<file path="config.mk">
export PLATFORM = ihp-sg13g2
export DESIGN_NAME = ctrl_pipe_unit_flat
export DESIGN_NICKNAME = d
export VERILOG_FILES = /design/src/rtl/ctrl_pkg.sv /design/src/rtl/ctrl_pipe_unit_if.sv /design/src/rtl/ctrl_decode.sv /design/src/rtl/ctrl_pipe_unit.sv /design/src/flat_wrapper.sv
export SDC_FILE = /design/constraint.sdc
export NUM_CORES = 1
export LEC_CHECK = 0
export ABC_AREA = 1
export BUFFER_PORTS_ARGS = -buffer_cell sg13g2_buf_2
export CAP_MARGIN = 40
export CORE_MARGIN = 30
export CORE_UTILIZATION = 50
export CTS_BUF_LIST = sg13g2_buf_8
export CTS_CLUSTER_SIZE = 8
export DETAILED_ROUTE_END_ITERATION = 8
export HOLD_SLACK_MARGIN = 0.12
export PLACE_DENSITY = 0.85
export SLEW_MARGIN = 10
export SYNTH_ARGS = -nofsm -noshare
export SYNTH_HDL_FRONTEND = slang
export SYNTH_SLANG_ARGS = --single-unit
</file>
<file path="constraint.sdc">
create_clock -name clk -period 2.2 [get_ports clk]
set_clock_uncertainty 0.2 [all_clocks]
set_input_delay 0.11 -clock clk [delete_from_list [all_inputs] [get_ports clk]]
set_output_delay 0.11 -clock clk [all_outputs]
set_load 0.02 [all_outputs]
</file>
<file path="src/rtl/ctrl_pkg.sv">
// Shared types and constants for the pipelined decode/control unit.
// Field widths live here so the decoder, interface and stage registers agree.
package ctrl_pkg;

   localparam int OPC_W    = 6;
   localparam int FUNCT_W  = 6;
   localparam int REG_AW   = 5;
   localparam int ALU_OP_W = 2;

   localparam logic [OPC_W-1:0] OPC_RTYPE = 6'b000000;
   localparam logic [OPC_W-1:0] OPC_LOAD  = 6'b111111;

   localparam logic [ALU_OP_W-1:0] ALU_OP_ADD  = 2'd0;
   localparam logic [ALU_OP_W-1:0] ALU_OP_LOAD = 2'd1;

   typedef struct packed {
      logic                valid;
      logic [ALU_OP_W-1:0] alu_op;
      logic                alu_src;
      logic                wr;
      logic                wbsrc;
      logic [REG_AW-1:0]   dest;
      logic                illegal;
   } ctrl_word_t;

endpackage

</file>
<file path="src/rtl/ctrl_pipe_unit_if.sv">
// Instruction handshake between fetch (master) and the decode pipeline (slave).
interface ctrl_pipe_unit_if;
   import ctrl_pkg::*;

   logic               in_valid;
   logic               in_ready;
   logic [OPC_W-1:0]   Opcode;
   logic [FUNCT_W-1:0] Funct;
   logic [REG_AW-1:0]  Rs;
   logic [REG_AW-1:0]  Rt;
   logic [REG_AW-1:0]  Rd;

   modport master (
      output in_valid, Opcode, Funct, Rs, Rt, Rd,
      input  in_ready
   );

   modport slave (
      input  in_valid, Opcode, Funct, Rs, Rt, Rd,
      output in_ready
   );

endinterface

</file>
<file path="src/rtl/ctrl_decode.sv">
// Purely combinational opcode/funct decode into a control word.
// Also reports whether Rt is a genuine source operand for hazard checking.
module ctrl_decode
   import ctrl_pkg::*;
(
   input  logic [OPC_W-1:0]   opcode,
   input  logic [FUNCT_W-1:0] funct,
   input  logic [REG_AW-1:0]  rt,
   input  logic [REG_AW-1:0]  rd,
   output ctrl_word_t         word,
   output logic               rt_used
);

   logic unused_funct;
   assign unused_funct = ^funct[FUNCT_W-2:0];

   always_comb begin
      word         = '0;
      word.valid   = 1'b1;
      word.alu_op  = ALU_OP_LOAD;
      word.illegal = 1'b0;
      unique case (opcode)
         OPC_RTYPE: begin
            word.alu_op  = ALU_OP_ADD;
            word.alu_src = ~funct[FUNCT_W-1];
            word.wr      = 1'b1;
            word.wbsrc   = 1'b0;
            word.dest    = rd;
         end
         OPC_LOAD: begin
            word.alu_op  = ALU_OP_LOAD;
            word.alu_src = 1'b0;
            word.wr      = 1'b1;
            word.wbsrc   = 1'b1;
            word.dest    = rt;
         end
         default: begin
            word.illegal = 1'b1;
         end
      endcase
      // Register 0 is hardwired; writing it is a no-op and must not interlock.
      if (word.dest == '0) begin
         word.wr = 1'b0;
      end
   end

   // A load names its destination in Rt, and immediates replace Rt entirely.
   assign rt_used = ~word.alu_src & (opcode != OPC_LOAD);

endmodule

</file>
<file path="src/rtl/ctrl_pipe_unit.sv">
// Pipelined decode/control: one instruction per cycle, DEPTH stages (EX..WB),
// RAW interlock against in-flight writers and a saturating stall counter.
module ctrl_pipe_unit
   import ctrl_pkg::*;
#(
   parameter int DEPTH       = 2,
   parameter int STALL_CNT_W = 16
) (
   input  logic                   clk,
   input  logic                   rst_n,
   ctrl_pipe_unit_if.slave        fe,
   input  logic                   flush,
   output logic                   ex_valid,
   output logic [ALU_OP_W-1:0]    ALU_op,
   output logic                   ALU_src,
   output logic                   wb_valid,
   output logic                   Reg_write,
   output logic                   Writeback_src,
   output logic [REG_AW-1:0]      wb_rd,
   output logic                   illegal,
   output logic [STALL_CNT_W-1:0] stall_cnt
);

   ctrl_word_t [DEPTH-1:0] stage_reg;
   ctrl_word_t [DEPTH-1:0] stage_next;
   ctrl_word_t             dec_word;
   logic                   dec_rt_used;
   logic [DEPTH-2:0]       hazard_hit;
   logic                   stall;
   logic                   accept;
   logic [STALL_CNT_W-1:0] stall_cnt_reg;
   logic [STALL_CNT_W-1:0] stall_cnt_next;

   ctrl_decode u_decode (
      .opcode  (fe.Opcode),
      .funct   (fe.Funct),
      .rt      (fe.Rt),
      .rd      (fe.Rd),
      .word    (dec_word),
      .rt_used (dec_rt_used)
   );

   // WB is excluded: the register file writes before it reads.
   genvar gi;
   generate
      for (gi = 0; gi < DEPTH-1; gi++) begin : g_hazard
         assign hazard_hit[gi] = stage_reg[gi].valid & stage_reg[gi].wr &
                                 (stage_reg[gi].dest != '0) &
                                 ((stage_reg[gi].dest == fe.Rs) |
                                  (dec_rt_used & (stage_reg[gi].dest == fe.Rt)));
      end
   endgenerate

   assign stall       = fe.in_valid & (|hazard_hit);
   assign fe.in_ready = ~stall & ~flush;
   assign accept      = fe.in_valid & fe.in_ready;

   // Stage 0 never needs a flush term: accept is already false during flush.
   assign stage_next[0] = accept ? dec_word : '0;

   generate
      for (gi = 1; gi < DEPTH; gi++) begin : g_stage
         assign stage_next[gi] = flush ? '0 : stage_reg[gi-1];
      end
   endgenerate

   always_ff @(posedge clk or negedge rst_n) begin
      if (!rst_n) begin
         stage_reg <= '0;
      end else begin
         stage_reg <= stage_next;
      end
   end

   always_comb begin
      stall_cnt_next = stall_cnt_reg;
      if (stall && !flush && !(&stall_cnt_reg)) begin
         stall_cnt_next = stall_cnt_reg + 1'b1;
      end
   end

   always_ff @(posedge clk or negedge rst_n) begin
      if (!rst_n) begin
         stall_cnt_reg <= '0;
      end else begin
         stall_cnt_reg <= stall_cnt_next;
      end
   end

   assign ex_valid      = stage_reg[0].valid;
   assign ALU_op        = ex_valid ? stage_reg[0].alu_op  : '0;
   assign ALU_src       = ex_valid & stage_reg[0].alu_src;
   assign illegal       = ex_valid & stage_reg[0].illegal;

   assign wb_valid      = stage_reg[DEPTH-1].valid;
   assign Reg_write     = wb_valid & stage_reg[DEPTH-1].wr;
   assign Writeback_src = wb_valid & stage_reg[DEPTH-1].wbsrc;
   assign wb_rd         = wb_valid ? stage_reg[DEPTH-1].dest : '0;
   assign stall_cnt     = stall_cnt_reg;

   // ALU fields have no consumer once the word reaches writeback.
   logic unused_wb;
   assign unused_wb = ^{stage_reg[DEPTH-1].alu_op, stage_reg[DEPTH-1].alu_src,
                        stage_reg[DEPTH-1].illegal};

endmodule

</file>
<file path="src/flat_wrapper.sv">
// flat-port wrapper written by rule: the top's interface ports become plain ports
module ctrl_pipe_unit_flat import ctrl_pkg::*;
#(
   parameter int DEPTH       = 2,
   parameter int STALL_CNT_W = 16
)
  (clk, rst_n, flush, ex_valid, ALU_op, ALU_src, wb_valid, Reg_write, Writeback_src, wb_rd, illegal, stall_cnt, fe_in_valid, fe_Opcode, fe_Funct, fe_Rs, fe_Rt, fe_Rd, fe_in_ready);
  ctrl_pipe_unit_if fe_i ();
  input  logic clk;
  input  logic rst_n;
  input  logic flush;
  output logic ex_valid;
  output logic [ALU_OP_W-1:0] ALU_op;
  output logic ALU_src;
  output logic wb_valid;
  output logic Reg_write;
  output logic Writeback_src;
  output logic [REG_AW-1:0] wb_rd;
  output logic illegal;
  output logic [STALL_CNT_W-1:0] stall_cnt;
  input wire logic [$bits(fe_i.in_valid)-1:0] fe_in_valid;
  input wire logic [$bits(fe_i.Opcode)-1:0] fe_Opcode;
  input wire logic [$bits(fe_i.Funct)-1:0] fe_Funct;
  input wire logic [$bits(fe_i.Rs)-1:0] fe_Rs;
  input wire logic [$bits(fe_i.Rt)-1:0] fe_Rt;
  input wire logic [$bits(fe_i.Rd)-1:0] fe_Rd;
  output wire logic [$bits(fe_i.in_ready)-1:0] fe_in_ready;
  assign fe_i.in_valid = fe_in_valid;
  assign fe_i.Opcode = fe_Opcode;
  assign fe_i.Funct = fe_Funct;
  assign fe_i.Rs = fe_Rs;
  assign fe_i.Rt = fe_Rt;
  assign fe_i.Rd = fe_Rd;
  assign fe_in_ready = fe_i.in_ready;
  ctrl_pipe_unit #(.DEPTH(DEPTH), .STALL_CNT_W(STALL_CNT_W)) u_core (.clk(clk), .rst_n(rst_n), .fe(fe_i), .flush(flush), .ex_valid(ex_valid), .ALU_op(ALU_op), .ALU_src(ALU_src), .wb_valid(wb_valid), .Reg_write(Reg_write), .Writeback_src(Writeback_src), .wb_rd(wb_rd), .illegal(illegal), .stall_cnt(stall_cnt));
endmodule
</file>
==> results of run 1 <==
[worst max-delay path, delay by kind of cell]
family,cells,cell delay (ps)
AO/OA/AOI/OAI,1,120
buffers and inverters,4,990
AND/OR/NAND/NOR,6,710
[metrics by stage]
step	setup WS, ps	power, uW	util
4_1_cts	258	1410	0.694
3_5_place_dp	279	921	0.596
5_1_grt	22.5	1440	0.697
6_report	70.6	1410	0.697
2_1_floorplan	304	890	-
3_3_place_gp	337	920	0.596
[power by group through the flow]
stage	logic (uW)	registers, uW	clock network, uW
after detailed placement	48.0	873	0
after CTS	61.9	866	481
after global routing	68.9	866	504
after floorplan	16.4	874	0
final	64.8	866	478
after global placement	47.0	873	0
[synth_stat cells, drive strengths merged]
cell type	number	share of area
a21oi	6	0.016
a22oi	5	0.016
and4	1	0.0044
buf	7	0.034
dfrbpq	35	0.52
inv	25	0.041
nand2	50	0.11
nand2b	1	0.0027
nand3	20	0.055
nand4	3	0.0098
nor2	20	0.045
nor2b	14	0.038
nor3	6	0.023
nor4	1	0.0033
o21ai	2	0.0055
tielo	1	0.0022
xnor2	7	0.031
xor2	10	0.044
[per-layer routing]
| layer | part of all wire | vias up | wire [microns] | global-route usage |
|---|---|---|---|---|
| Metal5 | 0 | - | 0 | 0 |
| Metal4 | 0.040 | 0 | 315 | 0.00252 |
| Metal3 | 0.38 | 55 | 3010 | 0.0735 |
| Metal2 | 0.58 | 802 | 4560 | 0.147 |
| Metal1 | - | 914 | - | - |
[cells by family (layout without fill, tap and decap cells)]
group           after synthesis  in the layout  share of synthesized area
flops                        35             35                      0.516
xor+xnor                     17             17                     0.0743
buf+inv                      32            138                     0.0754
other cells                   1              1                    0.00219
compound gates               13             13                     0.0382
simple gates                116            116                      0.293
[timing repair]
| item | CTS | global route |
|---|---|---|
| hold buffers | 24 | 0 |
| endpoints found under the hold margin | 29 | 0 |
| setup buffers | 0 | 2 |
| endpoints found under the setup margin | 0 | 1 |
[worst min path at each step]
stage,from,depth (start not counted),slack [ps],endpoint
after detailed placement,u_core.stage_reg[6],1,50,u_core.stage_reg[18]
after CTS,u_core.stall_cnt[12],2,120,u_core.stall_cnt[12]
after global routing,u_core.stall_cnt[12],2,140,u_core.stall_cnt[12]
after floorplan,rst_n,0,7,u_core.ex_valid
final,u_core.stall_cnt[12],2,120,u_core.stall_cnt[12]
after global placement,u_core.stage_reg[6],1,50,u_core.stage_reg[18]
[final cells by class]
type / instances / area, sq um / share of cell area
flip-flops and latches: 35 / 1710 / 0.382
multi-input cells: 146 / 1350 / 0.301
repair buffers: 99 / 1040 / 0.232
clock buffers: 9 / 212 / 0.0473
inverters: 25 / 136 / 0.0303
clock inverters: 5 / 27.2 / 0.00607
tie cells: 1 / 7.26 / 0.00162
==> metrics.cfg, run 1 <==
[worst_setup_path]
r2r_slack_ps=240
crit_arrival_ps=1940
reg2reg_depth=13
cp.required_ps=2010
cp-startpoint=fe_Opcode[4]
crit_path_max_fanout=4
crit_path_end_kind=register
crit_top_cell=nand2_1
path_cells=dlygate4sd3_1 -> buf_2 -> nand2_1 -> nor4_1 -> inv_1 -> nand4_1 -> nand2_1 -> a21oi_1 -> nand2_1 -> dlygate4sd3_1 -> nor3_1
crit_type=input port to register
worst_path_largest_cell_delay_ps=480
critPathSlowestCell=dlygate4sd3_1
cp-endpoint=u_core.stage_reg[0]
timing.rr.start=u_core.stall_cnt[0]
r2r-end=u_core.stall_cnt[14]
cp-start-kind=input port

[finish]
largest_register_ffs=17
drive_above_1_share=0.228
final_common_cell=buf_2
synthToLayoutAreaGrowth_pct=35.1
n_antenna_cell=0
final_cells=320
fin_area_sq_um=4490
n_fill_cell=291
mostFrequentLayoutCells=buf_2 (57), nand2_1 (47), dfrbpq_1 (35), inv_1 (30), dlygate4sd3_1 (24)
final_net_count=348

[synthesis]
synth.distinct_cells=23
yosys_warnings=1
avgSynthCellArea_sq_um=15.5
ys_seq_area_frac=0.516
syn_area_sq_um=3320
synthCells=214
ys_ff_latch=35
synth_fp_nets=245

[power]
sw_frac_of_total=0.145
p_int_uw=1200
clockPowerShare=0.339
combPwrFrac=0.046
power_density_nw_per_um2=314
p_seq_frac=0.615
power.switching_uw=204
power_leakage_uw=0.157
peakVddDrop_v=0.00269

[sta]
worst_slew_pin_slew_ps=241
period_share=0.968
hold_violations=0
drv_fanout=0
setup_viol=0
slew_violations=0
relSlewSlack=0.904
whs_ps=120
fin_tns_setup_ps=0
maxClockFrequency_mhz=470
grt_setup_unrepaired=no
period_minus_slack_ps=2130

[die]
die_x_microns=141
core_sq_um=6440
dieArea_sq_um=20000
ios=61
die_y_microns=141
rows=21
start_util=0.516
tap_cells=0

[placed_design]
dpl-instance-area_sq_um=3840
portBuffers=54
hpwl_mm=5.32
gp_congestion=0.506
dp_cells=280

[cts]
post_cts_resized=0
clk_pin_slew_ps=30
h-tree-depth=3
cts_buffers=9
cts_tree=done
cts.sinks=35
cts_buffer_depth=2
cts-root-buf=buf_8
clk_latency_ps=160

[detailed_routing]
remaining_drc_errors=0
viasPerCell=5.53
drt_iter0_markers=100
wl_mm=7.89
ant_nets=0
vias=1771
wire_per_inst_microns=24.7
drt_pass1_iterations=4

[global_routing]
first_global_vias=1749
grtUsageTotal=0.0536
grt_start_max_net_pins=9
overflow=0
antenna_found_initial=0
grt_pass1_wl_mm=11.7

[status]
status=completed

[min_path]
hold_path_class=register to register

[flow_run]
maxCapViolCount=0

No activity file was read; power rests on OpenSTA's default activity.
==> inputs of run 2 (changes only) <==
--- a/config.mk
+++ b/config.mk
@@ -9,12 +9,12 @@
 export BUFFER_PORTS_ARGS = -buffer_cell sg13g2_buf_2
 export CAP_MARGIN = 40
 export CORE_MARGIN = 30
-export CORE_UTILIZATION = 50
+export CORE_UTILIZATION = 48
 export CTS_BUF_LIST = sg13g2_buf_8
 export CTS_CLUSTER_SIZE = 8
 export DETAILED_ROUTE_END_ITERATION = 8
 export HOLD_SLACK_MARGIN = 0.12
-export PLACE_DENSITY = 0.85
+export PLACE_DENSITY = 0.86
 export SLEW_MARGIN = 10
 export SYNTH_ARGS = -nofsm -noshare
 export SYNTH_HDL_FRONTEND = slang
==> constraint.sdc (replaced) <==
create_clock -name clk -period 1.8 [get_ports clk]
set_clock_uncertainty 0.2 [all_clocks]
set_input_delay 0.09 -clock clk [delete_from_list [all_inputs] [get_ports clk]]
set_output_delay 0.09 -clock clk [all_outputs]
set_load 0.02 [all_outputs]
==> run 2 against run 1 <==
Via count rose by 3.6%. Worst hold slack improved by 9.3 ps. Utilization rose by 1.4 points. Sequential cell count did not move. Largest cell class unchanged. Highest routed layer unchanged.
==> metrics.cfg, run 2 (synthesis results as in run 1) <==
[die]
dieArea_sq_um=20500
ios=61
start_util=0.507
core_sq_um=6550
tap_cells=0
die_x_microns=143
rows=21
die_y_microns=143

[finish]
synthToLayoutAreaGrowth_pct=40.3
final_common_cell=buf_2
largest_register_ffs=17
drive_above_1_share=0.251
final_net_count=360
n_antenna_cell=0
mostFrequentLayoutCells=buf_2 (59), nand2_1 (47), dfrbpq_1 (31), inv_1 (30), dlygate4sd3_1 (27)
n_fill_cell=282

[global_routing]
metal2_usage=0.149
metal3_usage=0.0787
grt.busiest_layer=Metal2
grtUsageTotal=0.0555
grt_start_max_net_pins=9
use_metal4=0.00248
antenna_found_initial=0
overflow=0
first_global_vias=1829
grt_pass1_wl_mm=12.4

[worst_setup_path]
critPathSlowestCell=dfrbpq_2
crit_top_cell=nor3_2
crit_arrival_ps=1580
crit_type=register to register
worst_path_largest_cell_delay_ps=220
crit_path_end_kind=register
path_cells=nand2_2 -> nor3_2 -> nand4_1 -> nor3_2 -> nand3_1 -> nor3_2 -> nand3_1 -> nand2_2 -> buf_2 -> nand2_1 -> nand2_1
cp.required_ps=1640
cp-start-kind=register
crit_path_max_fanout=5

[sta]
maxClockFrequency_mhz=575
worst_slew_pin_slew_ps=227
fin_tns_setup_ps=0
period_share=0.966
period_minus_slack_ps=1740
slew_violations=0
hold_violations=0
fin_ws_ps=61.5
setup_viol=0
relSlewSlack=0.909
drv_fanout=0
whs_ps=129

[cts]
clk_pin_slew_ps=30
clk_latency_ps=170
cts_tree=done
cts_buffer_depth=2
cts.sinks=35
h-tree-depth=3
cts_buffers=9
cts-root-buf=buf_8

[placed_design]
portBuffers=54
pre_cts_ws_ps=43.9
hpwl_mm=5.53
gp_congestion=0.518

[power]
power_density_nw_per_um2=372
power_leakage_uw=0.158
peakVddDrop_v=0.00455

[detailed_routing]
drt_pass1_iterations=4
wire_per_inst_microns=24.9
wl_mm=8.33
vias=1835
drt_iter0_markers=130
viasPerCell=5.49
remaining_drc_errors=0
ant_nets=0

[min_path]
hold_path_class=register to register

[status]
status=completed

[flow_run]
maxCapViolCount=0

==> run 2: cell count changes in the layout (fill, tap and decap cells not counted), moves of 2 or more <==
cell / delta
inv_2: +2
dlygate4sd3_1: +3
buf_2: +2
buf_1: +4
dfrbpq_2: +4
dfrbpq_1: -4
==> run 2: path summary, 6_finish.rpt <==
check	startpoint	end	slack [ps]	cells past startpoint
setup / recovery	u_core.stall_cnt[0]	u_core.stall_cnt[10]	60	11
hold / removal	u_core.stage_reg[4]	u_core.stage_reg[16]	130	1
setup reg to reg	u_core.stall_cnt[0]	u_core.stall_cnt[10]	60	11
hold reg to reg	u_core.stage_reg[4]	u_core.stage_reg[16]	130	1
max in group asynchronous	rst_n	u_core.stage_reg[3]	590	4
min in group asynchronous	rst_n	u_core.stall_cnt[6]	270	2
==> run 2: layout make-up <==
type	instances	area, sq um	area share
multi-input combinational	146	1350	0.290
inverter	25	140	0.0300
clock buffer	9	212	0.0456
sequential	35	1720	0.370
tie	1	7.26	0.00156
clock inverter	7	38.1	0.00818
timing repair buffer	111	1190	0.255
==> run 2: worst max-delay path: cells and delay by family (launching register included) <==
kind / cells / cell delay, ps
buf+inv: 1 / 110
simple gates: 10 / 1080
flops: 1 / 220
==> run 2: where the power goes <==
group | switching [uW] | internal (uW)
Sequential | 3.22 | 1060
Combinational | 36.7 | 40.9
Clock | 220 | 378
==> run 2: through the flow <==
stage / cell area (sq um) / cells / util / power, uW
after floorplan: 3330 / 214 / - / 1090
after global placement: 3860 / 281 / 0.590 / 1120
after detailed placement: 3860 / 281 / 0.590 / 1130
after CTS: 4570 / 325 / 0.698 / 1730
after global routing: 4660 / 334 / 0.711 / 1770
final: 4660 / 334 / 0.711 / 1740
==> run 2: per-layer routing <==
metal	part of all wire	routed length (microns)	vias up
Metal1	-	-	932
Metal2	0.56	4690	828
Metal3	0.38	3200	75
Metal4	0.053	438	0
Metal5	0	0	-
==> run 2: repair_timing <==
item | 4_1_cts | 5_1_grt
endpoints found under the hold margin | 30 | 0
hold buffers | 28 | 0
endpoints found under the setup margin | 0 | 22
resized for setup | 0 | 10
setup buffers | 0 | 9
==> inputs of run 3 (changes only) <==
==> constraint.sdc (replaced) <==
create_clock -name clk -period 1.5 [get_ports clk]
set_clock_uncertainty 0.2 [all_clocks]
set_input_delay 0.075 -clock clk [delete_from_list [all_inputs] [get_ports clk]]
set_output_delay 0.075 -clock clk [all_outputs]
set_load 0.02 [all_outputs]
==> run 3 against run 2 <==
The flow now finishes with violations (hold timing, setup timing). Die area stayed put. Count of clock-buffer cells in the layout unchanged. Sequential cell count did not move. Critical endpoint is now u_core.stall_cnt[12].
==> metrics.cfg, run 3 (synthesis results as in run 1) <==
[worst_setup_path]
critPathSlowestCell=dfrbpq_2
crit_path_end_kind=register
crit_cells=11
cp-endpoint=u_core.stall_cnt[12]
cp_top_family=simple AND/OR/NAND/NOR gates
timing.rr.start=u_core.stall_cnt[0]
crit_path_max_fanout=8
cp.required_ps=1350
path_buf_inv=2
r2r-end=u_core.stall_cnt[12]
crit_arrival_ps=1600
cp-startpoint=u_core.stall_cnt[0]
cp-start-kind=register
path_cells=nand2_2 -> nor3_2 -> nand4_1 -> nor3_2 -> nand3_1 -> nor3_2 -> nand3_1 -> buf_4 -> buf_2 -> nand3_1 -> nand2_1
worst_path_largest_cell_delay_ps=190
reg2reg_depth=11
r2r_slack_ps=-260
crit_type=register to register

[finish]
mostFrequentLayoutCells=buf_2 (61), buf_1 (39), dfrbpq_1 (32), nand2_1 (31), inv_1 (28)
final_common_cell=buf_2
drive_above_1_share=0.308
n_fill_cell=282
final_net_count=371
seq_area_sq_um=1720
largest_register_ffs=17
n_antenna_cell=0
multiInputGateArea_sq_um=1430
synthToLayoutAreaGrowth_pct=43.2

[global_routing]
overflow=0
grt_start_max_net_pins=9
grtUsageTotal=0.0571
grt_pass1_wl_mm=12.6
first_global_vias=1825
antenna_found_initial=0

[cts]
cts.sinks=35
cts_tree=done
clk_pin_slew_ps=30
clk_latency_ps=160
cts_buffers=9
h-tree-depth=3
cts_buffer_depth=2
cts-root-buf=buf_8

[sta]
setup_viol=16
slew_violations=0
worst_slew_pin_slew_ps=196
period_share=1.17
maxClockFrequency_mhz=569
fin_tns_setup_ps=-3770
drv_fanout=0
fin_ws_ps=-259
grt_setup_unrepaired=yes
whs_ps=-14.9
hold_violations=3
relSlewSlack=0.922
period_minus_slack_ps=1760

[detailed_routing]
metal2_length_mm=5.06
wl_metal3_mm=3.10
drt_iter0_markers=136
wl_mm=8.69
remaining_drc_errors=0
wl_metal4_microns=530
wire_per_inst_microns=25.3
viasPerCell=5.49
drt_pass1_iterations=4
vias=1889
ant_nets=0

[power]
combPwrFrac=0.046
power_density_nw_per_um2=437
p_seq_frac=0.612
peakVddDrop_v=0.00675
clockPowerShare=0.342
power_leakage_uw=0.151
power.switching_uw=308
p_int_uw=1770
p_total_uw=2080
sw_frac_of_total=0.148

[die]
tap_cells=0
rows=21
core_sq_um=6550
start_util=0.507
die_x_microns=143
dieArea_sq_um=20500
die_y_microns=143
ios=61

[flow_run]
maxCapViolCount=0

[placed_design]
gp_congestion=0.521
portBuffers=54
hpwl_mm=5.90

[min_path]
hold_path_class=input port to register

[status]
violations=hold timing, setup timing
status=complete, but fails checks

run 3: repair_timing:
action | 4_1_cts | 5_1_grt
pin swaps | 9 | 9
setup buffers | 11 | 2
setup endpoints to repair | 16 | 17
hold endpoints to repair | 36 | 13
hold buffers | 18 | 1
gates resized for setup | 14 | 12
run 3: area by class of cell:
| type | instances | area share |
|---|---|---|
| clock buffer | 9 | 0.0446 |
| clock inverter | 6 | 0.00687 |
| inverter | 25 | 0.0305 |
| multi-input combinational | 146 | 0.301 |
| sequential | 35 | 0.362 |
| tie | 1 | 0.00153 |
| timing repair buffer | 122 | 0.254 |
run 3: routing by layer:
| metal | vias to the layer above | share of wire | track usage |
|---|---|---|---|
| Metal1 | 960 | - | - |
| Metal2 | 851 | 0.58 | 0.162 |
| Metal3 | 78 | 0.36 | 0.0741 |
| Metal4 | 0 | 0.061 | 0.00248 |
| Metal5 | - | 0 | 0 |
run 3: worst min-delay path, delay by kind of cell:
kind,cells,cell delay (ps)
buffers and inverters,1,70
AO/OA/AOI/OAI,1,50
AND/OR/NAND/NOR,2,110
run 3: power groups by stage:
stage | clock [uW] | combinational, uW | sequential [uW]
3_3_place_gp | 0 | 72.5 | 1280
4_1_cts | 724 | 94.4 | 1270
2_1_floorplan | 0 | 24.7 | 1280
5_1_grt | 756 | 103 | 1270
3_5_place_dp | 0 | 75.7 | 1280
6_report | 711 | 96.1 | 1270
run 3: worst min-delay path by stage:
stage	slack, ps	depth (start not counted)	to	start
after global routing	-8	4	u_core.stage_reg[6]	flush
after CTS	-6	4	u_core.stall_cnt[11]	flush
final	-10	4	u_core.stage_reg[6]	flush
after detailed placement	50	1	u_core.stage_reg[18]	u_core.stage_reg[6]
after global placement	50	1	u_core.stage_reg[18]	u_core.stage_reg[6]
after floorplan	-30	0	u_core.ex_valid	rst_n
run 3: metrics by stage:
stage | setup WS (ps) | std cells | util | area, sq um | hold slack, ps
final | -259 | 344 | 0.726 | 4760 | -14.9
after global routing | -376 | 344 | 0.726 | 4760 | -7.84
after CTS | -134 | 343 | 0.716 | 4690 | -6.12
after detailed placement | -193 | 300 | 0.616 | 4040 | 52.7
after global placement | -58.1 | 300 | 0.616 | 4040 | 50.3
after floorplan | -386 | 214 | - | 3340 | -28.0
